This design was run with a modified .lib file in place of the original IHP SG13G2 PDK's. Gate delays, capacitances and power were changed (see the excerpt below), so these are not the results of the original IHP SG13G2. The PDK's .lef, .gds and wire RC files are unchanged.

--- config.mk ---
export PLATFORM = ihp-sg13g2
export DESIGN_NAME = uart_rx
export DESIGN_NICKNAME = d
export VERILOG_FILES = /design/src/rtl/uart_pkg.sv /design/src/rtl/sync_2ff.sv /design/src/rtl/uart_rx.sv
export SDC_FILE = /design/constraint.sdc
export NUM_CORES = 1
export LEC_CHECK = 0
export ABC_AREA = 1
export BUFFER_PORTS_ARGS = -buffer_cell sg13g2_buf_2
export CAP_MARGIN = 20
export CORE_AREA = 20 20 127 130
export CTS_CLUSTER_DIAMETER = 150
export DETAILED_ROUTE_END_ITERATION = 6
export DIE_AREA = 0 0 147 150
export LIB_FILES = /design/modified/sg13g2_stdcell_typ_1p20V_25C.lib
export PLACE_DENSITY_LB_ADDON = 0.2
export SYNTH_ARGS = -nofsm -noshare
export SYNTH_HDL_FRONTEND = slang
export SYNTH_HIERARCHICAL = 1
export SYNTH_SLANG_ARGS = --single-unit
export TNS_END_PERCENT = 50
--- constraint.sdc ---
create_clock -name clk -period 1.5 [get_ports clk]
set_input_delay 0.3 -clock clk [delete_from_list [all_inputs] [get_ports clk]]
set_output_delay 0.3 -clock clk [all_outputs]
set_load 0.02 [all_outputs]
--- src/rtl/uart_pkg.sv ---
// Shared UART definitions: receiver FSM states, parity modes, baud divisor
// and the parity-check helper.
package uart_pkg;

  typedef enum logic [2:0] {
    IDLE  = 3'd0,
    START = 3'd1,
    DATA  = 3'd2,
    PAR   = 3'd3,
    STOP  = 3'd4,
    BREAK = 3'd5
  } state_e;

  localparam int PAR_NONE = 0;
  localparam int PAR_EVEN = 1;
  localparam int PAR_ODD  = 2;

  localparam int UART_CLKS_115200 = 434;

  // Returns 1 when the received parity bit disagrees with the data bits.
  function automatic logic parity_bad(input logic [7:0] data, input logic par_bit,
                                      input logic odd);
    return par_bit != ((^data) ^ odd);
  endfunction

endpackage

--- src/rtl/sync_2ff.sv ---
// Two-flop synchronizer for a single asynchronous input pin.
module sync_2ff #(
  parameter logic RESET_VAL = 1'b1
) (
  input  logic clk,
  input  logic reset_n,
  input  logic d,
  output logic q
);

  logic meta;

  always_ff @(posedge clk or negedge reset_n) begin
    if (!reset_n) begin
      meta <= RESET_VAL;
      q    <= RESET_VAL;
    end else begin
      meta <= d;
      q    <= meta;
    end
  end

endmodule

--- src/rtl/uart_rx.sv ---
// UART receiver: 8 data bits LSB first, optional parity, one stop bit, with a
// one-byte output buffer and single-cycle error pulses.
module uart_rx
  import uart_pkg::*;
#(
  parameter int CLKS_PER_BIT = UART_CLKS_115200,
  parameter int PARITY       = PAR_NONE
) (
  input  logic       clk,
  input  logic       reset_n,
  input  logic       rxd,
  output logic [7:0] rx_data,
  output logic       rx_valid,
  input  logic       rx_ready,
  output logic       frame_err,
  output logic       parity_err,
  output logic       overrun,
  output logic       busy,
  output state_e     state_dbg
);

  // Handshake: a byte transfers on any rising clk edge where rx_valid and
  // rx_ready are both 1; rx_data is held stable for as long as rx_valid is 1.

  localparam logic [15:0] HALF_LOAD = 16'(CLKS_PER_BIT / 2 - 1);
  localparam logic [15:0] BIT_LOAD  = 16'(CLKS_PER_BIT - 1);
  localparam logic        ODD_PAR   = (PARITY == PAR_ODD);

  logic        rxs;
  state_e      state_q, state_d;
  logic [15:0] timer_q, timer_d;
  logic [2:0]  bit_idx_q, bit_idx_d;
  logic [7:0]  shift_q, shift_d;
  logic        par_bad_q, par_bad_d;
  logic [7:0]  rx_data_d;
  logic        rx_valid_d, frame_err_d, parity_err_d, overrun_d;

  sync_2ff #(.RESET_VAL(1'b1)) u_sync (
    .clk     (clk),
    .reset_n (reset_n),
    .d       (rxd),
    .q       (rxs)
  );

  always_ff @(posedge clk or negedge reset_n) begin
    if (!reset_n) begin
      state_q    <= IDLE;
      timer_q    <= '0;
      bit_idx_q  <= '0;
      shift_q    <= '0;
      par_bad_q  <= 1'b0;
      rx_data    <= '0;
      rx_valid   <= 1'b0;
      frame_err  <= 1'b0;
      parity_err <= 1'b0;
      overrun    <= 1'b0;
    end else begin
      state_q    <= state_d;
      timer_q    <= timer_d;
      bit_idx_q  <= bit_idx_d;
      shift_q    <= shift_d;
      par_bad_q  <= par_bad_d;
      rx_data    <= rx_data_d;
      rx_valid   <= rx_valid_d;
      frame_err  <= frame_err_d;
      parity_err <= parity_err_d;
      overrun    <= overrun_d;
    end
  end

  always_comb begin
    state_d      = state_q;
    timer_d      = timer_q;
    bit_idx_d    = bit_idx_q;
    shift_d      = shift_q;
    par_bad_d    = par_bad_q;
    rx_data_d    = rx_data;
    rx_valid_d   = rx_valid;
    frame_err_d  = 1'b0;
    parity_err_d = 1'b0;
    overrun_d    = 1'b0;

    if (rx_valid && rx_ready) rx_valid_d = 1'b0;

    case (state_q)
      IDLE: begin
        if (!rxs) begin
          state_d = START;
          timer_d = HALF_LOAD;
        end
      end
      START: begin
        if (timer_q != '0) begin
          timer_d = timer_q - 16'd1;
        end else if (!rxs) begin
          state_d   = DATA;
          timer_d   = BIT_LOAD;
          bit_idx_d = '0;
          par_bad_d = 1'b0;
        end else begin
          state_d = IDLE;
        end
      end
      DATA: begin
        if (timer_q != '0) begin
          timer_d = timer_q - 16'd1;
        end else begin
          shift_d   = {rxs, shift_q[7:1]};
          timer_d   = BIT_LOAD;
          bit_idx_d = bit_idx_q + 3'd1;
          if (bit_idx_q == 3'd7) state_d = (PARITY != PAR_NONE) ? PAR : STOP;
        end
      end
      PAR: begin
        if (timer_q != '0) begin
          timer_d = timer_q - 16'd1;
        end else begin
          par_bad_d = parity_bad(shift_q, rxs, ODD_PAR);
          timer_d   = BIT_LOAD;
          state_d   = STOP;
        end
      end
      STOP: begin
        if (timer_q != '0) begin
          timer_d = timer_q - 16'd1;
        end else begin
          state_d = IDLE;
          if (!rxs) begin
            frame_err_d = 1'b1;
            state_d     = BREAK;
          end else if (par_bad_q) begin
            parity_err_d = 1'b1;
          end else if (!rx_valid || rx_ready) begin
            // A simultaneous accept frees the buffer, so the new byte wins.
            rx_data_d  = shift_q;
            rx_valid_d = 1'b1;
          end else begin
            overrun_d = 1'b1;
          end
        end
      end
      BREAK: begin
        if (rxs) state_d = IDLE;
      end
      default: state_d = IDLE;
    endcase
  end

  assign busy      = (state_q != IDLE);
  assign state_dbg = state_q;

endmodule
--- ihp-sg13g2_excerpts/config.mk ---
# Excerpt of ihp-sg13g2/config.mk
# A value set with ?= is a default, which the design's own settings replace.
export DONT_USE_CELLS += \
sg13g2_lgcp_1 \
sg13g2_sighold \
sg13g2_slgcp_1 \
sg13g2_dfrbp_2
export IO_PLACER_V ?= Metal2
export IO_PLACER_H ?= Metal3
export CORE_MARGIN ?= 17.5
export PLACE_DENSITY ?= 0.65
export MIN_ROUTING_LAYER    ?= Metal2
export MAX_ROUTING_LAYER    ?= Metal5
--- ihp-sg13g2_excerpts/tech.lef ---
# Excerpt of ihp-sg13g2/lef/sg13g2_tech.lef
LAYER Metal1
  TYPE ROUTING ;
  DIRECTION HORIZONTAL ;
  PITCH 0.42 ;
  WIDTH 0.16 ;
END Metal1
LAYER Metal2
  TYPE ROUTING ;
  DIRECTION VERTICAL ;
  PITCH 0.48 ;
  WIDTH 0.20 ;
END Metal2
LAYER Metal3
  TYPE ROUTING ;
  DIRECTION HORIZONTAL ;
  PITCH 0.42 ;
  WIDTH 0.20 ;
END Metal3
LAYER Metal4
  TYPE ROUTING ;
  DIRECTION VERTICAL ;
  PITCH 0.48 ;
  WIDTH 0.20 ;
END Metal4
LAYER Metal5
  TYPE ROUTING ;
  DIRECTION HORIZONTAL ;
  PITCH 0.42 ;
  WIDTH 0.20 ;
END Metal5
# Excerpt of ihp-sg13g2/lef/sg13g2_stdcell.lef
SITE CoreSite
  CLASS CORE ;
  SIZE 0.48 BY 3.78 ;
END CoreSite
--- ihp-sg13g2_excerpts/setRC.tcl ---
# Excerpt of ihp-sg13g2/setRC.tcl
# Resistance in kohm and capacitance in pF, per um of wire. Final timing uses extracted values instead.
set_layer_rc -layer Metal2 -resistance 2.53519E-03 -capacitance 1.69121E-04
set_layer_rc -layer Metal3 -resistance 1.54329E-03 -capacitance 1.82832E-04
set_layer_rc -layer Metal4 -resistance 6.31424E-04 -capacitance 1.66454E-04
set_layer_rc -layer Metal5 -resistance 6.84051E-04 -capacitance 8.57431E-05
set_wire_rc -signal -resistance 2.07259E-03 -capacitance 1.73072E-04
set_wire_rc -clock -resistance 2.48603E-03 -capacitance 1.44812E-04
--- ihp-sg13g2_excerpts/modified/cells.lib ---
/* Modified .lib (not the original IHP SG13G2 values) */
/* An excerpt, not the whole library; the values are the modified ones that the flow read. It holds,
   for a selection of cell families, the type with the most total area after synthesis of run 1. It
   also covers part of the worst setup path after layout of run 1. Some of that path's arcs have
   their delay table, with only the index points near the path's slews and loads. The other tables
   are samples, cut to their first index points. Other cells, attributes and tables are omitted. */
/* /design/modified/sg13g2_stdcell_typ_1p20V_25C.lib (modified) */
library (sg13g2_stdcell_typ_1p20V_25C) {
  delay_model : table_lookup;
  capacitive_load_unit (1,pf);
  leakage_power_unit : "1pW";
  time_unit : "1ns";
  voltage_unit : "1V";
  nom_voltage : 1.2;
  power_lut_template (POWER_7x7ds1) {
    variable_1 : input_transition_time;
    variable_2 : total_output_net_capacitance;
  }
  lu_table_template (TIMING_DELAY_7x7ds1) {
    variable_1 : input_net_transition;
    variable_2 : total_output_net_capacitance;
  }
  power_lut_template (passive_POWER_7x1ds1) {
    variable_1 : input_transition_time;
  }
  cell (sg13g2_a21oi_1) {
    area : 9.072;
    cell_leakage_power : 148.82;
    pin (Y) {
      direction : "output";
      function : "!((A1*A2)+B1)";
      max_capacitance : 0.3;
      timing () {
        related_pin : "A1";
        timing_sense : negative_unate;
        timing_type : combinational;
        cell_rise (TIMING_DELAY_7x7ds1) {
          index_1 ("0.0186, 0.0966, 0.174");
          index_2 ("0.001, 0.0234, 0.039");
          values ( \
            "0.0440956, 0.167981, 0.252612", \
            "0.0682889, 0.198492, 0.283522", \
            "0.0815324, 0.224145, 0.310256" \
          );
        }
      }
    }
    pin (A1) {
      direction : "input";
      capacitance : 0.00256183;
    }
    pin (A2) {
      direction : "input";
      capacitance : 0.00259207;
    }
    pin (B1) {
      direction : "input";
      capacitance : 0.00244655;
    }
  }
  cell (sg13g2_and2_1) {
    area : 9.072;
    cell_leakage_power : 185.774;
    pin (X) {
      direction : "output";
      function : "(A*B)";
      max_capacitance : 0.3;
      timing () {
        related_pin : "A";
        timing_sense : positive_unate;
        timing_type : combinational;
        cell_rise (TIMING_DELAY_7x7ds1) {
          index_1 ("0.0186, 0.0966, 0.174");
          index_2 ("0.001, 0.0234, 0.039");
          values ( \
            "0.0576788, 0.117521, 0.155543", \
            "0.0856839, 0.146373, 0.184329", \
            "0.104062, 0.16547, 0.203622" \
          );
        }
      }
    }
    pin (A) {
      direction : "input";
      capacitance : 0.00269511;
    }
    pin (B) {
      direction : "input";
      capacitance : 0.00268829;
    }
  }
  cell (sg13g2_buf_1) {
    area : 7.2576;
    pin (X) {
      direction : "output";
      function : "A";
      max_capacitance : 0.3;
      timing () {
        related_pin : "A";
        timing_sense : positive_unate;
        timing_type : combinational;
        cell_fall (TIMING_DELAY_7x7ds1) {
          index_1 ("0.0186, 0.0966");
          index_2 ("0.0234, 0.039, 0.0648");
          values ( \
            "0.0561033, 0.0742425, 0.104087", \
            "0.0739107, 0.0920842, 0.121953" \
          );
        }
      }
    }
    pin (A) {
      direction : "input";
      capacitance : 0.00226339;
    }
  }
  cell (sg13g2_buf_8) {
    area : 23.5872;
    cell_leakage_power : 1011.33;
    pin (X) {
      direction : "output";
      function : "A";
      max_capacitance : 2.4;
    }
    pin (A) {
      direction : "input";
      capacitance : 0.00856578;
    }
  }
  cell (sg13g2_dfrbpq_1) {
    area : 48.9888;
    cell_leakage_power : 408.413;
    pin (Q) {
      direction : "output";
      function : "IQ";
      max_capacitance : 0.3;
      timing () {
        related_pin : "CLK";
        timing_sense : non_unate;
        timing_type : rising_edge;
        cell_fall (TIMING_DELAY_7x7ds1) {
          index_1 ("0.0186, 0.0966");
          index_2 ("0.001, 0.0234, 0.039");
          values ( \
            "0.123428, 0.167294, 0.194985", \
            "0.153515, 0.197482, 0.225282" \
          );
        }
      }
    }
    pin (CLK) {
      direction : "input";
      capacitance : 0.00274198;
      internal_power () {
        rise_power (passive_POWER_7x1ds1) {
          index_1 ("0.0186, 0.0966, 0.174");
          values ( \
            "0.0169016, 0.0163106, 0.016351" \
          );
        }
      }
    }
    pin (D) {
      direction : "input";
      capacitance : 0.00140542;
    }
    pin (RESET_B) {
      direction : "input";
      capacitance : 0.00503579;
    }
    ff (IQ,IQN) {
      clear : "RESET_B'";
      clocked_on : "CLK";
      next_state : "D";
    }
  }
  cell (sg13g2_inv_1) {
    area : 5.4432;
    cell_leakage_power : 66.1534;
    pin (Y) {
      direction : "output";
      function : "!(A)";
      max_capacitance : 0.3;
      timing () {
        related_pin : "A";
        timing_sense : negative_unate;
        timing_type : combinational;
        cell_rise (TIMING_DELAY_7x7ds1) {
          index_1 ("0.0186, 0.0966, 0.174");
          index_2 ("0.001, 0.0234");
          values ( \
            "0.0131614, 0.054334", \
            "0.0254934, 0.0815226", \
            "0.031654, 0.103059" \
          );
        }
      }
      internal_power () {
        related_pin : "A";
        rise_power (POWER_7x7ds1) {
          index_1 ("0.0186, 0.0966");
          index_2 ("0.001, 0.0234, 0.039");
          values ( \
            "0.00265715, 0.00341693, 0.00340648", \
            "0.00265636, 0.00299399, 0.00312814" \
          );
        }
      }
    }
    pin (A) {
      direction : "input";
      capacitance : 0.00275275;
    }
  }
  cell (sg13g2_nand2_1) {
    area : 7.2576;
    cell_leakage_power : 69.0588;
    pin (Y) {
      direction : "output";
      function : "!(A*B)";
      max_capacitance : 0.3;
    }
    pin (A) {
      direction : "input";
      capacitance : 0.00285707;
    }
    pin (B) {
      direction : "input";
      capacitance : 0.00294834;
    }
  }
  cell (sg13g2_nand2_2) {
    area : 10.8864;
    pin (Y) {
      direction : "output";
      function : "!(A*B)";
      max_capacitance : 0.6;
      timing () {
        related_pin : "A";
        timing_sense : negative_unate;
        timing_type : combinational;
        cell_fall (TIMING_DELAY_7x7ds1) {
          index_1 ("0.0966, 0.174");
          index_2 ("0.001, 0.0468, 0.078");
          values ( \
            "0.0384447, 0.134209, 0.187381", \
            "0.0477629, 0.162616, 0.21905" \
          );
        }
      }
    }
    pin (A) {
      direction : "input";
      capacitance : 0.0055357;
    }
    pin (B) {
      direction : "input";
      capacitance : 0.005656;
    }
  }
  cell (sg13g2_nand3_1) {
    area : 9.072;
    pin (Y) {
      direction : "output";
      function : "!(A*B*C)";
      max_capacitance : 0.3;
      timing () {
        related_pin : "A";
        timing_sense : negative_unate;
        timing_type : combinational;
        cell_fall (TIMING_DELAY_7x7ds1) {
          index_1 ("0.0186, 0.0966, 0.174, 0.3294");
          index_2 ("0.001, 0.0234, 0.039");
          values ( \
            "0.0347044, 0.142392, 0.215912", \
            "0.0548423, 0.171494, 0.245432", \
            "0.0676502, 0.19934, 0.274741", \
            "0.0854353, 0.245854, 0.328738" \
          );
        }
      }
    }
    pin (A) {
      direction : "input";
      capacitance : 0.00285097;
    }
    pin (B) {
      direction : "input";
      capacitance : 0.0029794;
    }
    pin (C) {
      direction : "input";
      capacitance : 0.00294938;
    }
  }
  cell (sg13g2_nor2_1) {
    area : 7.2576;
    cell_leakage_power : 131.019;
    pin (Y) {
      direction : "output";
      function : "!(A+B)";
      max_capacitance : 0.3;
      timing () {
        related_pin : "B";
        timing_sense : negative_unate;
        timing_type : combinational;
        cell_fall (TIMING_DELAY_7x7ds1) {
          index_1 ("0.0186, 0.0966, 0.174");
          index_2 ("0.001, 0.0234");
          values ( \
            "0.0129438, 0.043507", \
            "0.0254859, 0.0706708", \
            "0.0321807, 0.0909526" \
          );
        }
      }
      internal_power () {
        related_pin : "B";
        rise_power (POWER_7x7ds1) {
          index_1 ("0.0186, 0.0966, 0.174");
          index_2 ("0.001, 0.0234");
          values ( \
            "0.00246908, 0.0029309", \
            "0.00237688, 0.00265092", \
            "0.0025472, 0.00262647" \
          );
        }
      }
    }
    pin (A) {
      direction : "input";
      capacitance : 0.00307109;
    }
    pin (B) {
      direction : "input";
      capacitance : 0.00294825;
    }
  }
  cell (sg13g2_nor2_2) {
    area : 10.8864;
    pin (Y) {
      direction : "output";
      function : "!(A+B)";
      max_capacitance : 0.3;
      timing () {
        related_pin : "A";
        timing_sense : negative_unate;
        timing_type : combinational;
        cell_rise (TIMING_DELAY_7x7ds1) {
          index_1 ("0.0186, 0.0966, 0.174");
          index_2 ("0.001, 0.0234");
          values ( \
            "0.0232428, 0.0626598", \
            "0.0370096, 0.0807698", \
            "0.0440083, 0.0948307" \
          );
        }
      }
    }
    pin (A) {
      direction : "input";
      capacitance : 0.00586135;
    }
    pin (B) {
      direction : "input";
      capacitance : 0.00566036;
    }
  }
  cell (sg13g2_o21ai_1) {
    area : 9.072;
    cell_leakage_power : 96.2464;
    pin (Y) {
      direction : "output";
      function : "!((A1+A2)*B1)";
      max_capacitance : 0.3;
      timing () {
        related_pin : "A1";
        timing_sense : negative_unate;
        timing_type : combinational;
        cell_rise (TIMING_DELAY_7x7ds1) {
          index_1 ("0.0186, 0.0966");
          index_2 ("0.001, 0.0234");
          values ( \
            "0.0494627, 0.165484", \
            "0.0705577, 0.189464" \
          );
        }
      }
    }
    pin (A1) {
      direction : "input";
      capacitance : 0.0032704;
    }
    pin (A2) {
      direction : "input";
      capacitance : 0.00324038;
    }
    pin (B1) {
      direction : "input";
      capacitance : 0.00311334;
    }
  }
  cell (sg13g2_xnor2_1) {
    area : 14.5152;
    cell_leakage_power : 245.406;
    pin (Y) {
      direction : "output";
      function : "!(A^B)";
      max_capacitance : 0.3;
      timing () {
        related_pin : "A";
        timing_sense : non_unate;
        timing_type : combinational;
        cell_rise (TIMING_DELAY_7x7ds1) {
          index_1 ("0.0186, 0.0966");
          index_2 ("0.001, 0.0234, 0.039");
          values ( \
            "0.0353575, 0.12117, 0.179626", \
            "0.0532596, 0.142079, 0.200771" \
          );
        }
      }
    }
    pin (A) {
      direction : "input";
      capacitance : 0.00624019;
    }
    pin (B) {
      direction : "input";
      capacitance : 0.00564802;
    }
  }
}
The following results are with the modified .lib, not the original.
# Word-level counts from Yosys, hierarchy flattened
# Cells that the tools add are included.
# Widths: inputs -> output; s select.
# totals
in_bits	4
output_inout_bits	16
word_cells	92
regBits	45
# op_classes
eq_ne	17
n_reduce_logical	17
addsub	2
bitwise_logic	2
muxes	42
# ops
op	count
$mux 16	5
$pmux 16 s4	1
$mux 3	11
$mux 1	21
$pmux 3 s6	1
$ne 2x2->1 const B	8
$reduce_bool 16->1	1
$sub 16x1->16 const B	1
$reduce_and 4->1	3
$eq 3x3->1 const B	3
$reduce_xor 8->1	1
$reduce_and 7->1	1
$eq 3x2->1 const B	2
$pmux 3 s2	1
$reduce_and 5->1	1
$reduce_bool 2->1	2
$reduce_bool 4->1	1
$add 3x1->3 const B	1
$eq 3x1->1 const B	1
$logic_not 3->1	1
$ne 3x3->1 const B	1
$reduce_bool 3->1	1
$mux 2	1
$ne 2x1->1 const B	1
other kinds (8)	9

# Depth between registers and ports, before layout
# Gate-level depths: netlist of run 1.
# depth
depth_word	7
mapped_depth	15

# Modules after synthesis
# Netlist of run 1, hierarchy kept.
# by_module_without_submodules
module	n_inst	cells_per_inst	area_per_inst_um2	seq_area_each_um2
uart_rx	1	301	4327.3	2106.5
sync_2ff	1	4	119.8	98.0

# Worst setup path after synthesis of run 1
# OpenSTA, ideal clock, no wires.
# synth_path
kind	register -> register
from	register timer_q[0]
to	register timer_q[8]
stages_incl_launch_ff	15
n_path_buf	1
t_arrival_ns	1.038
synth_period_minus_slack_ns	1.129
setup_slack_ns	0.371
setup_ns	0.091
required_time_ns	1.409
path_cell_list	dfrbpq_1 > nor2_2 > nand3_1 > nor4_2 > nand3_1 > nor4_2 > nand2_2 > nor4_2 > inv_2 > nor2_2 > nand2b_2 > buf_8 > nor2b_1 > nor2_1 > inv_1
# synth_via
elab_chain_len	3
elab_cells_between_ends	9
classes_between	1 x add/sub; 2 x eq/ne; 4 x mux; 2 x reduce/logical
# synth_lines
element	line	text
from (decl)	uart_rx.sv:31	logic [15:0] timer_q, timer_d;
from (signal assigned)	uart_rx.sv:59	timer_q <= timer_d;
$sub 16x1->16 or $reduce_bool 16->1 (tied branches)	-	
$mux 16 (tied with other cells)	uart_rx.sv:93	if (timer_q != '0) begin
$pmux 16 s4 or $reduce_and 4->1 (tied branches)	-	
# Several ways; a longest one is shown, not always the timed one. The select of a mux whose other input is x is not followed.
# A chain may end at the register's enable or synchronous reset.

# Worst setup path in the final report of run 1
# layout_path
from	register timer_q[0]
to	register rx_data[7]
# layout_via
elab_chain_len	3
# layout_lines
element	line	text
$reduce_bool 16->1	uart_rx.sv:124	if (timer_q != '0) begin
$not 1->1 (no line)	-	
$reduce_and 5->1 (no line)	-	
to (signal assigned)	uart_rx.sv:63	rx_data <= rx_data_d;
to (decl)	uart_rx.sv:12	output logic [7:0] rx_data,
# Every way passes these cells.

# Use of the excerpt's cells after synthesis of run 1
# synth_cells_by_type
cell_type	count	area_um2
dfrbpq_1	45	2204.5
nor2_1	62	450.0
inv_1	49	266.7
nand2_1	35	254.0
xnor2_1	16	232.2
o21ai_1	10	90.7
a21oi_1	9	81.6
nand3_1	6	54.4
nor2_2	5	54.4
nand2_2	3	32.7
buf_8	1	23.6
buf_1	3	21.8
and2_1	1	9.1
other types (13)	60	671.3
all cells	305	4447.1

# Worst setup path after layout of run 1, arc by arc
# Extracted parasitics: loads include the wires, and delays are computed at the effective capacitance, not at the whole load.
# layout_path_start
kind	register -> register
launch_clk_at_ns	0.1079
# layout_arcs
cell_type	arc	edges	input_wire_delay_ns	in_slew_ns	fanout	load_pF	cell_delay_ns	out_arrival_ns
dfrbpq_1	CLK to Q	rise to fall	0.0000	0.0236	4	0.0204	0.1633	0.2712
nor2_2	A to Y	fall to rise	0.0001	0.0562	3	0.0139	0.0537	0.3250
nand3_1	A to Y	rise to fall	0.0001	0.0451	3	0.0160	0.1155	0.4406
nor4_2	D to Y	fall to rise	0.0001	0.1199	3	0.0124	0.0954	0.5362
nand3_1	A to Y	rise to fall	0.0002	0.0988	4	0.0194	0.1510	0.6874
nor4_2	D to Y	fall to rise	0.0002	0.1450	3	0.0168	0.1158	0.8034
nand3_1	A to Y	rise to fall	0.0001	0.1201	3	0.0200	0.1612	0.9647
nor4_2	D to Y	fall to rise	0.0002	0.1518	2	0.0149	0.1095	1.0744
nand2_2	A to Y	rise to fall	0.0002	0.1118	3	0.0143	0.0691	1.1436
buf_1	A to X	fall to fall	0.0001	0.0527	8	0.0292	0.0705	1.2143
nor4_1	D to Y	fall to rise	0.0002	0.0502	1	0.0046	0.0733	1.2878
nor2_1	B to Y	rise to fall	0.0000	0.0812	1	0.0032	0.0271	1.3150
# layout_path_end
t_arrival_ns	1.3150
required_time_ns	1.5155
setup_slack_ns	0.2005

The following results are with the modified .lib, not the original.
==> summary.md, run 1 <==
| Metric | Value |
|---|---|
| Outcome | `finished clean` |
| Net Sw Power | `0.001034 W` |
| Peak VDD IR | `8960 µV` |
| H-tree level count | `3` |
| Antenna cells | `0` |
| Synth top area cells | `dfrbpq_1 (50%), nor2_1 (10%), inv_1 (6.0%), nand2_1 (5.7%), xnor2_1 (5.2%)` |
| Comb power frac | `24.4%` |
| Int Power | `0.003896 W` |
| Period utilization | `86.63%` |
| Resize count post-CTS | `0` |
| Core ar. | `11280 µm²` |
| Seq cells post-synth | `45` |
| Clock sink count | `45` |
| Reg-to-Reg Start | `timer_q[0]$_DFFE_PN0P_` |
| TritonCTS buffer count | `9` |
| Drt first pass iters | `4` |
| Minimum clock period | `1.299 ns` |
| Initial Utilization | `39.43%` |
| RR Endpoint | `rx_data[7]$_DFFE_PN0P_` |
| Root Driver | `buf_4` |
| Setup crit start kind | `register` |
| Die area | `22050 µm²` |
| FMAX | `769.6 MHz` |
| PnR worst setup slack | `0.2005 ns` |
| Post-CTS setup buffers | `0` |
| Most common cell after layout, fill and taps aside | `nor2_1` |
| DRC viols | `0` |
| Port buffer count | `19` |
| Leak Pwr | `389.9 nW` |
| Syn avg cell area | `14.58 µm²` |
| Library cells used by synthesis | `26` |
| Vias in the first global route | `1988` |
| Wire per inst | `18.69 µm` |
| Crit path cell chain | `nor2_2 -> nand3_1 -> nor4_2 -> nand3_1 -> nor4_2 -> nand3_1 -> nor4_2 -> nand2_2 -> buf_1 -> nor4_1 -> nor2_1` |
| Worst path arrival time | `1.31 ns` |
| # nets final | `352` |
| Layout area overhead | `8.690%` |
| Hold path depth | `0` |
| Area leader, netlist | `dfrbpq_1` |
| Post-Syn Area | `4447 µm²` |
| First-pass GRT wire length | `11130 µm` |
| Crit path max fanout | `8` |
| Hold Vio Cnt, Final | `0` |
| Commonest non-fill, non-tap cells in the layout | `nor2_1 (62), inv_1 (52), dfrbpq_1 (45)` |
| DRT iter0 DRCs | `66` |
| Setup crit end kind | `register` |
| Yosys warns | `4` |
| Final wirelength | `6523 µm` |
| ANT nets after route | `0` |
| Critical Path RT | `1.52 ns` |
| Stages on the worst setup path | `11` |
| Switch share | `20.97%` |
| Die width | `147 µm` |
| R2R depth | `11` |
| Fraction of layout cells with a size suffix above 1 | `12.89%` |
| Critical-path top delay cell | `dfrbpq_1` |
| Die Ht | `150 µm` |
| GP Congestion | `0.4765` |
| Hold Path End | `u_sync/q$_DFF_PN1_` |
| Worst hold start | `u_sync/meta$_DFF_PN1_` |
| Min-delay worst type | `register to register` |
| Metal3 WL post-DR | `3277 µm` |
| Mapped Cells | `305` |
| Top FF cell, synth | `dfrbpq_1` |
| Metal4 wire len | `105 µm` |
| Dpl ws | `0.2049 ns` |
| Max-fanout violation count | `0` |
| IO Pins | `20` |
| Multi-input logic area | `1869 µm²` |
| Fillers | `724` |
| Sequential area share after synthesis | `49.57%` |
| Post-synth top area share | `49.57%` |
| Remaining Overflow, GRT | `0` |
| Vias | `1879` |
| Layout Skew | `0.004685 ns` |
| Post-CTS Hold Buffers | `0` |
| Synthesized net count | `309` |
| Max capacitance violation total | `0` |
| Initial antenna violation count | `0` |
| DR vias/cell | `5.384` |
| Worst-path clk slew | `0.02 ns` |
| Final setup viols | `0` |
| Max_slew headroom | `91.59%` |
| Critical path type | `register to register` |
| Family with the most delay on the worst path | `simple AND/OR/NAND/NOR gates` |
| Clk Latency, worst-skew pair | `0.11 ns` |
| Worst-margin pin slew | `0.2109 ns` |
| GRT Overall Usage | `4.432%` |
| Register share of total power | `62.4%` |
| Critical Path Max Stage Delay | `0.16 ns` |
| Pin count of the biggest net entering global routing | `9` |
| # rows | `28` |
| WL Metal2 | `3139 µm` |
| RSZ-0062 raised after global routing | `no` |
| Reg-to-reg slack, setup | `0.20 ns` |
| Clock power frac | `13.2%` |
| Buffers and inverters on the worst path | `1` |
| CTS tree | `built` |
| Hpwl dp | `5000 µm` |
| Tap Count | `0` |
| Setup TNS | `0 ns` |
| CTS max path bufs | `2` |
| Register area | `2205 µm²` |
| Power per cell area | `1020 nW/µm²` |
| Max-slew violations | `0` |
-- how the worst max path moves through the flow --
stage,from,to,slack (ns)
after floorplan,timer_q[0]$_DFFE_PN0P_,timer_q[8]$_DFFE_PN0P_,0.37
after global placement,timer_q[0]$_DFFE_PN0P_,rx_data[4]$_DFFE_PN0P_,0.24
after detailed placement,timer_q[0]$_DFFE_PN0P_,rx_data[5]$_DFFE_PN0P_,0.20
after CTS,timer_q[0]$_DFFE_PN0P_,rx_data[0]$_DFFE_PN0P_,0.20
after global routing,timer_q[0]$_DFFE_PN0P_,rx_data[6]$_DFFE_PN0P_,0.05
final,timer_q[0]$_DFFE_PN0P_,rx_data[7]$_DFFE_PN0P_,0.20
-- registers in the layout (all words and copies together), names as in the netlist, 3 cells and up --
signal / cells
bit_idx_q: 3
rx_data: 8
shift_q: 8
state_dbg: 3
timer_q: 16
-- layout make-up --
class,instances,share of cell area [%]
clock buffers,9,2.703
flip-flops and latches,45,45.61
repair buffers,39,6.569
clock inverters,3,0.3378
inverters,52,6.119
multi-input cells,201,38.66
-- synth_stat cells, types with 5 or more instances --
library cell and count:
nor2_1 62, inv_1 49, dfrbpq_1 45, nand2_1 35, nor2b_1 17, xnor2_1 16, nor3_1 13, o21ai_1 10
a21oi_1 9, nor4_1 8, nand3_1 6, xor2_1 6, nor2_2 5, nor4_2 5
-- per-stage QoR --
step / cells / power [W] / hold WS [ns] / util (%) / area [µm²]
floorplan: 305 / 0.004028 / 0.1460 / - / 4447
global placement: 337 / 0.004311 / 0.1467 / 41.55 / 4687
detailed placement: 337 / 0.004305 / 0.1485 / 41.55 / 4687
CTS: 349 / 0.004967 / 0.1538 / 42.86 / 4834
global route: 349 / 0.005164 / 0.1616 / 42.86 / 4834
finish: 349 / 0.004930 / 0.1526 / 42.86 / 4834
-- per-layer routing --
metal	global-route usage, %	up-vias	share of wire [%]
Metal1	-	1060	-
Metal2	9.819	811	48
Metal3	8.093	8	50
Metal4	0	0	1.6
Metal5	0	-	0
-- kinds of logic after synthesis --
family                 share of synthesized area (%)
AO/OA/AOI/OAI                                  4.120
buffers and inverters                          8.405
flip-flops                                     49.57
XOR/XNOR                                       7.181
AND/OR/NAND/NOR                                30.72
-- power groups by stage --
stage,Sequential [W],Combinational [W],Clock [W]
6_report,0.00308,0.00120,0.000650
5_1_grt,0.00309,0.00135,0.000716
4_1_cts,0.00308,0.00121,0.000673
3_5_place_dp,0.00310,0.00121,0
3_3_place_gp,0.00309,0.00122,0
2_1_floorplan,0.00309,0.000938,0
No activity file was read; power rests on OpenSTA's default activity.
==> inputs of run 2 (changes only) <==
--- a/config.mk
+++ b/config.mk
@@ -14,6 +14,7 @@
 export DIE_AREA = 0 0 147 150
 export LIB_FILES = /design/modified/sg13g2_stdcell_typ_1p20V_25C.lib
 export PLACE_DENSITY_LB_ADDON = 0.2
+export RECOVER_POWER = 100
 export SYNTH_ARGS = -nofsm -noshare
 export SYNTH_HDL_FRONTEND = slang
 export SYNTH_HIERARCHICAL = 1
The following results are with the modified .lib, not the original.
==> summary.md, run 2 (synthesized netlist as in run 1, its figures left out) <==
| Metric | Value |
|---|---|
| Most flops, register | `timer_q` |
| Worst path arrival time | `1.33 ns (+0.02 ns)` |
| Tap Count | `0 (unchanged)` |
| GRT Overall Usage | `4.432% (unchanged)` |
| Critical Path RT | `1.51 ns (about the same)` |
| Pin count of the biggest net entering global routing | `9 (unchanged)` |
| Die width | `147 µm (unchanged)` |
| CTS max path bufs | `2 (unchanged)` |
| Critical-path top delay cell | `nor4_2` |
| Period utilization | `87.91% (+1.3 points)` |
| Max-slew violations | `0 (unchanged)` |
| # rows | `28 (unchanged)` |
| Power per cell area | `1025 nW/µm² (+0.53%)` |
| Wire per inst | `18.58 µm (-0.60%)` |
| RSZ-0062 raised after global routing | `no` |
| IO Pins | `20 (unchanged)` |
| Setup TNS | `0 ns (unchanged)` |
| Setup crit end kind | `register` |
| Family with the most delay on the worst path | `simple AND/OR/NAND/NOR gates` |
| Port buffer count | `19 (unchanged)` |
| Max-fanout violation count | `0 (unchanged)` |
| # nets final | `352 (unchanged)` |
| Hold Vio Cnt, Final | `0 (unchanged)` |
| Outcome | `finished clean` |
| CP dominant cell by count | `nor4_2` |
| Initial antenna violation count | `0 (unchanged)` |
| Worst-path clk slew | `0.02 ns (about the same)` |
| Commonest non-fill, non-tap cells in the layout | `nor2_1 (65), inv_1 (53), dfrbpq_1 (45)` |
| DRC viols | `0 (unchanged)` |
| R2R depth | `12 (+1)` |
| Hpwl dp | `5000 µm (unchanged)` |
| Area post-placement | `4687 µm² (unchanged)` |
| Fraction of layout cells with a size suffix above 1 | `5.731% (-7.2 points)` |
| Crit path cell chain | `nor2_2 -> nand3_1 -> nor4_2 -> nand3_1 -> nor4_2 -> nand2_1 -> nor4_2 -> buf_1 -> nand2_1 -> nor4_2 -> nor2b_1 -> nor2_1` |
| Minimum clock period | `1.319 ns (+0.01917 ns)` |
| Die area | `22050 µm² (unchanged)` |
| Layout Skew | `0.004592 ns (-0.00009273 ns)` |
| Clock sink count | `45 (unchanged)` |
| Max capacitance violation total | `0 (unchanged)` |
| Largest register FFs | `16 (unchanged)` |
| DR vias/cell | `5.358 (-0.48%)` |
| Core ar. | `11280 µm² (unchanged)` |
| FMAX | `758.4 MHz (-1.5%)` |
| Min-delay worst type | `register to register` |
| Antenna cells | `0 (unchanged)` |
| Worst-margin pin slew | `0.2116 ns (+0.0007761 ns)` |
| Largest registers | `timer_q (16), rx_data (8), shift_q (8)` |
| Max_slew headroom | `91.56% (about the same)` |
| GP Congestion | `0.4765 (unchanged)` |
| Critical path type | `register to register` |
| H-tree level count | `3 (unchanged)` |
| Most common cell after layout, fill and taps aside | `nor2_1` |
| Root Driver | `buf_4` |
| Setup crit start kind | `register` |
| Design area | `4777 µm² (-1.2%)` |
| Layout area overhead | `7.426%` |
| Final wirelength | `6484 µm (-0.60%)` |
| Die Ht | `150 µm (unchanged)` |
| Post-CTS Hold Buffers | `0 (unchanged)` |
| Stages on the worst setup path | `12 (+1)` |
| ANT nets after route | `0 (unchanged)` |
| Initial Utilization | `39.43% (unchanged)` |
| Final setup viols | `0 (unchanged)` |
| Critical Path Max Stage Delay | `0.18 ns (+0.02 ns)` |
| DRT iter0 DRCs | `77 (+17%)` |
| Post-CTS setup buffers | `0 (unchanged)` |
| Hold path depth | `0 (unchanged)` |
| Clk Latency, worst-skew pair | `0.11 ns (about the same)` |
| First-pass GRT wire length | `11130 µm (unchanged)` |
| Crit path max fanout | `8 (unchanged)` |
| Buffers and inverters on the worst path | `1 (unchanged)` |
| Peak VDD IR | `8287 µV (-7.5%)` |
| Vias in the first global route | `1988 (unchanged)` |
| TritonCTS buffer count | `9 (unchanged)` |
| Leak Pwr | `389.9 nW (about the same)` |
| Resize count post-CTS | `0 (unchanged)` |
| Drt first pass iters | `4 (unchanged)` |
| Remaining Overflow, GRT | `0 (unchanged)` |
| CTS tree | `built` |
| Vias | `1870 (-0.48%)` |
## run 2: changes by cell type in the layout (fill, tap and decap cells not counted)
cell and delta:
buf_2 -18, inv_1 +1, nand2_2 -3, buf_1 +18
nand2_1 +3, nor2_2 -3, nor2_1 +3, inv_2 -1
## run 2: metrics by stage
stage	setup slack, ns	instances	hold WS, ns	power, W	utilization (%)
after floorplan	0.3713	305	0.1460	0.004028	-
after global placement	0.2403	337	0.1467	0.004311	41.55
after detailed placement	0.2049	337	0.1485	0.004305	41.55
after CTS	0.1962	349	0.1538	0.004967	42.86
after global routing	0.04017	349	0.1616	0.005132	42.36
final	0.1814	349	0.1523	0.004898	42.36
## run 2: path summary, 6_finish.rpt
path	startpoint	end	slack [ns]
setup / recovery	timer_q[0]$_DFFE_PN0P_	rx_data[0]$_DFFE_PN0P_	0.18
hold / removal	u_sync/meta$_DFF_PN1_	u_sync/q$_DFF_PN1_	0.15
setup reg to reg	timer_q[0]$_DFFE_PN0P_	rx_data[0]$_DFFE_PN0P_	0.18
hold reg to reg	u_sync/meta$_DFF_PN1_	u_sync/q$_DFF_PN1_	0.15
max in group asynchronous	reset_n	rx_data[6]$_DFFE_PN0P_	0.86
min in group asynchronous	reset_n	timer_q[10]$_DFFE_PN0P_	0.38
## run 2: layout make-up
cell class	instances	area, µm²
flip-flops and latches	45	2205
clock inverters	3	16.33
fillers	733	6501
inverters	52	293.9
repair buffers	39	284.9
clock buffers	9	130.6
multi-input cells	201	1847
## run 2: per-layer routing
layer	up-vias	share of wire, %	global-route usage (%)	wire [µm]
Metal1	1060	-	-	-
Metal3	8	50	8.093	3270
Metal5	-	0	0	0
Metal2	802	48	9.819	3107
Metal4	0	1.6	0	106
## run 2: report_power, final
part           switching (W)  total [W]  internal [W]
Combinational       0.000646    0.00117      0.000527
Sequential          0.000123    0.00307       0.00295
Clock               0.000260   0.000651      0.000390
Total                0.00103    0.00490       0.00387
==> inputs of run 3 (changes only) <==
--- a/config.mk
+++ b/config.mk
@@ -8,10 +8,10 @@
 export ABC_AREA = 1
 export BUFFER_PORTS_ARGS = -buffer_cell sg13g2_buf_2
 export CAP_MARGIN = 20
-export CORE_AREA = 20 20 127 130
+export CORE_AREA = 20 20 111 114
 export CTS_CLUSTER_DIAMETER = 150
 export DETAILED_ROUTE_END_ITERATION = 6
-export DIE_AREA = 0 0 147 150
+export DIE_AREA = 0 0 131 134
 export LIB_FILES = /design/modified/sg13g2_stdcell_typ_1p20V_25C.lib
 export PLACE_DENSITY_LB_ADDON = 0.2
 export RECOVER_POWER = 100
==> constraint.sdc (replaced) <==
create_clock -name clk -period 1.7 [get_ports clk]
set_input_delay 0.34 -clock clk [delete_from_list [all_inputs] [get_ports clk]]
set_output_delay 0.34 -clock clk [all_outputs]
set_load 0.02 [all_outputs]
The following results are with the modified .lib, not the original.
==> summary.md, run 3 (synthesized netlist as in run 1, its figures left out) <==
| Metric | Value |
|---|---|
| R2R depth | `14 (+2)` |
| TritonCTS buffer count | `9 (unchanged)` |
| ANT nets after route | `0 (unchanged)` |
| RR Endpoint | `timer_q[4]$_DFFE_PN0P_` |
| WL Metal2 | `3217 µm (+3.5%)` |
| Hpwl dp | `4907 µm (-1.9%)` |
| Final setup viols | `0 (unchanged)` |
| Crit path cell chain | `nor2_2 -> nand3_1 -> nor4_2 -> nand3_1 -> nor4_1 -> nand2_2 -> nor4_2 -> inv_1 -> nor2_1 -> nand2b_2 -> buf_1 -> nor2_1 -> nor2_1 -> inv_1` |
| DRC viols | `0 (unchanged)` |
| Hold Path End | `u_sync/q$_DFF_PN1_` |
| Worst path arrival time | `1.44 ns (+0.11 ns)` |
| IO Pins | `20 (unchanged)` |
| Metal4 wire len | `38 µm (-64%)` |
| Metal3 WL post-DR | `3031 µm (-7.3%)` |
| Max-fanout violation count | `0 (unchanged)` |
| Clk Latency, worst-skew pair | `0.11 ns (about the same)` |
| First-pass GRT wire length | `10630 µm (-4.5%)` |
| Register area | `2205 µm² (unchanged)` |
| # nets final | `350 (-0.57%)` |
| Hold Vio Cnt, Final | `0 (unchanged)` |
| Initial Utilization | `54.03% (+15 points)` |
| Max_slew headroom | `92.10% (+0.54 points)` |
| Largest register FFs | `16 (unchanged)` |
| Layout area overhead | `7.018%` |
| Multi-input logic area | `1843 µm² (-0.20%)` |
| Resize count post-CTS | `0 (unchanged)` |
| Register share of total power | `62.9% (about the same)` |
| DRT iter0 DRCs | `49 (-36%)` |
| Port buffer count | `19 (unchanged)` |
| FMAX | `703.9 MHz (-7.2%)` |
| Crit path max fanout | `7 (-1)` |
| Minimum clock period | `1.421 ns (+0.1021 ns)` |
| CTS max path bufs | `2 (unchanged)` |
| Post-CTS setup buffers | `0 (unchanged)` |
| Core ar. | `8230 µm² (-27%)` |
| Commonest non-fill, non-tap cells in the layout | `nor2_1 (65), inv_1 (53), dfrbpq_1 (45)` |
| Most common cell after layout, fill and taps aside | `nor2_1` |
| Hold path depth | `0 (unchanged)` |
| Fillers | `479 (-35%)` |
| RSZ-0062 raised after global routing | `no` |
| Antenna cells | `0 (unchanged)` |
| Fraction of layout cells with a size suffix above 1 | `6.052% (+0.32 points)` |
| Critical Path RT | `1.72 ns (+0.21 ns)` |
| Family with the most delay on the worst path | `simple AND/OR/NAND/NOR gates` |
| Critical Path Max Stage Delay | `0.18 ns (about the same)` |
| Max capacitance violation total | `0 (unchanged)` |
| Worst-margin pin slew | `0.1981 ns (-0.01353 ns)` |
| Drt first pass iters | `4 (unchanged)` |
| Peak VDD IR | `6726 µV (-19%)` |
| Outcome | `finished clean` |
| Root Driver | `buf_4` |
| Die width | `131 µm (-11%)` |
| Wire per inst | `18.12 µm (-2.5%)` |
| Tap Count | `0 (unchanged)` |
| Int Power | `0.003413 W (-12%)` |
| Reg-to-Reg Start | `timer_q[0]$_DFFE_PN0P_` |
| Critical path type | `register to register` |
| Period utilization | `83.57% (-4.3 points)` |
| Setup crit end kind | `register` |
| CP dominant cell by count | `nor2_1` |
| Clock power frac | `13.1% (-0.2 points)` |
| Most flops, register | `timer_q` |
| Largest registers | `timer_q (16), rx_data (8), shift_q (8)` |
| GP Congestion | `0.4827 (+1.3%)` |
| Max-slew violations | `0 (unchanged)` |
| Worst hold start | `u_sync/meta$_DFF_PN1_` |
| Reg-to-reg slack, setup | `0.28 ns (+0.10 ns)` |
| Post-CTS Hold Buffers | `0 (unchanged)` |
| Switch share | `20.83% (-0.16 points)` |
| Remaining Overflow, GRT | `0 (unchanged)` |
| # rows | `24 (-14%)` |
| Final wirelength | `6287 µm (-3.0%)` |
| Leak Pwr | `221.0 nW (-43%)` |
| Setup crit start kind | `register` |
| PnR worst setup slack | `0.2793 ns (+0.09791 ns)` |
| Die Ht | `134 µm (-11%)` |
| Comb power frac | `24.0% (about the same)` |
| DR vias/cell | `5.329 (-0.55%)` |
| Pin count of the biggest net entering global routing | `9 (unchanged)` |
| CTS tree | `built` |
| GRT Overall Usage | `5.349% (+0.92 points)` |
| Worst-path clk slew | `0.02 ns (about the same)` |
| Critical-path top delay cell | `nor4_1` |
| Layout Skew | `0.003913 ns (-0.0006793 ns)` |
| Power per cell area | `905.8 nW/µm² (-12%)` |
| Clock sink count | `45 (unchanged)` |
| Setup TNS | `0 ns (unchanged)` |
| Die area | `17550 µm² (-20%)` |
| Dpl ws | `0.3688 ns (+0.1639 ns)` |
| Net Sw Power | `0.0008979 W (-13%)` |
| Vias in the first global route | `1920 (-3.4%)` |
| Buffers and inverters on the worst path | `3 (+2)` |
| Min-delay worst type | `register to register` |
| H-tree level count | `3 (unchanged)` |
| Initial antenna violation count | `0 (unchanged)` |
| Vias | `1849 (-1.1%)` |
[run 3: cell types whose count changed in the layout (fill, tap and decap cells not counted), sizes merged]
cell	previous run	this run
buf	48	46
[run 3: cell type report]
| class | count | area share [%] |
|---|---|---|
| sequential | 45 | 46.32 |
| multi-input combinational | 201 | 38.73 |
| inverter | 52 | 6.176 |
| timing repair buffer | 37 | 5.681 |
| clock buffer | 9 | 2.745 |
| clock inverter | 3 | 0.3431 |
[run 3: worst reg2reg max path: cells and delay by family (launching register included)]
kind / cells / stage delay (ns)
buffers and inverters: 3 / 0.18
flip-flops: 1 / 0.16
AND/OR/NAND/NOR: 11 / 0.98
[run 3: how the worst max path moves through the flow]
stage | startpoint | end | slack (ns) | cells past startpoint
2_1_floorplan | timer_q[0]$_DFFE_PN0P_ | timer_q[8]$_DFFE_PN0P_ | 0.57 | 14
3_3_place_gp | timer_q[0]$_DFFE_PN0P_ | timer_q[5]$_DFFE_PN0P_ | 0.43 | 13
3_5_place_dp | timer_q[0]$_DFFE_PN0P_ | timer_q[6]$_DFFE_PN0P_ | 0.37 | 14
4_1_cts | timer_q[0]$_DFFE_PN0P_ | timer_q[4]$_DFFE_PN0P_ | 0.36 | 14
5_1_grt | timer_q[0]$_DFFE_PN0P_ | timer_q[4]$_DFFE_PN0P_ | 0.12 | 14
6_report | timer_q[0]$_DFFE_PN0P_ | timer_q[4]$_DFFE_PN0P_ | 0.28 | 14
[run 3: stage by stage]
step / cells / hold WS, ns / area (µm²) / total power, W / utilization (%)
CTS: 347 / 0.1584 / 4819 / 0.004366 / 58.55
finish: 347 / 0.1562 / 4759 / 0.004311 / 57.83
detailed placement: 335 / 0.1537 / 4672 / 0.003794 / 56.77
floorplan: 305 / 0.1460 / 4447 / 0.003554 / -
global placement: 335 / 0.1481 / 4672 / 0.003783 / 56.77
global route: 347 / 0.1655 / 4759 / 0.004503 / 57.83
[run 3: layer usage]
metal   share of wire, %  track usage, %  up-vias
Metal1                 -               -     1058
Metal2                51           13.27      782
Metal3                48           8.748        9
Metal4              0.60               0        0
Metal5                 0               0        -
[run 3: power groups by stage]
stage / logic [W] / registers, W / clock network [W]
floorplan: 0.000827 / 0.00273 / 0
global placement: 0.00106 / 0.00273 / 0
detailed placement: 0.00107 / 0.00273 / 0
CTS: 0.00107 / 0.00271 / 0.000580
global route: 0.00116 / 0.00272 / 0.000618
finish: 0.00103 / 0.00271 / 0.000565
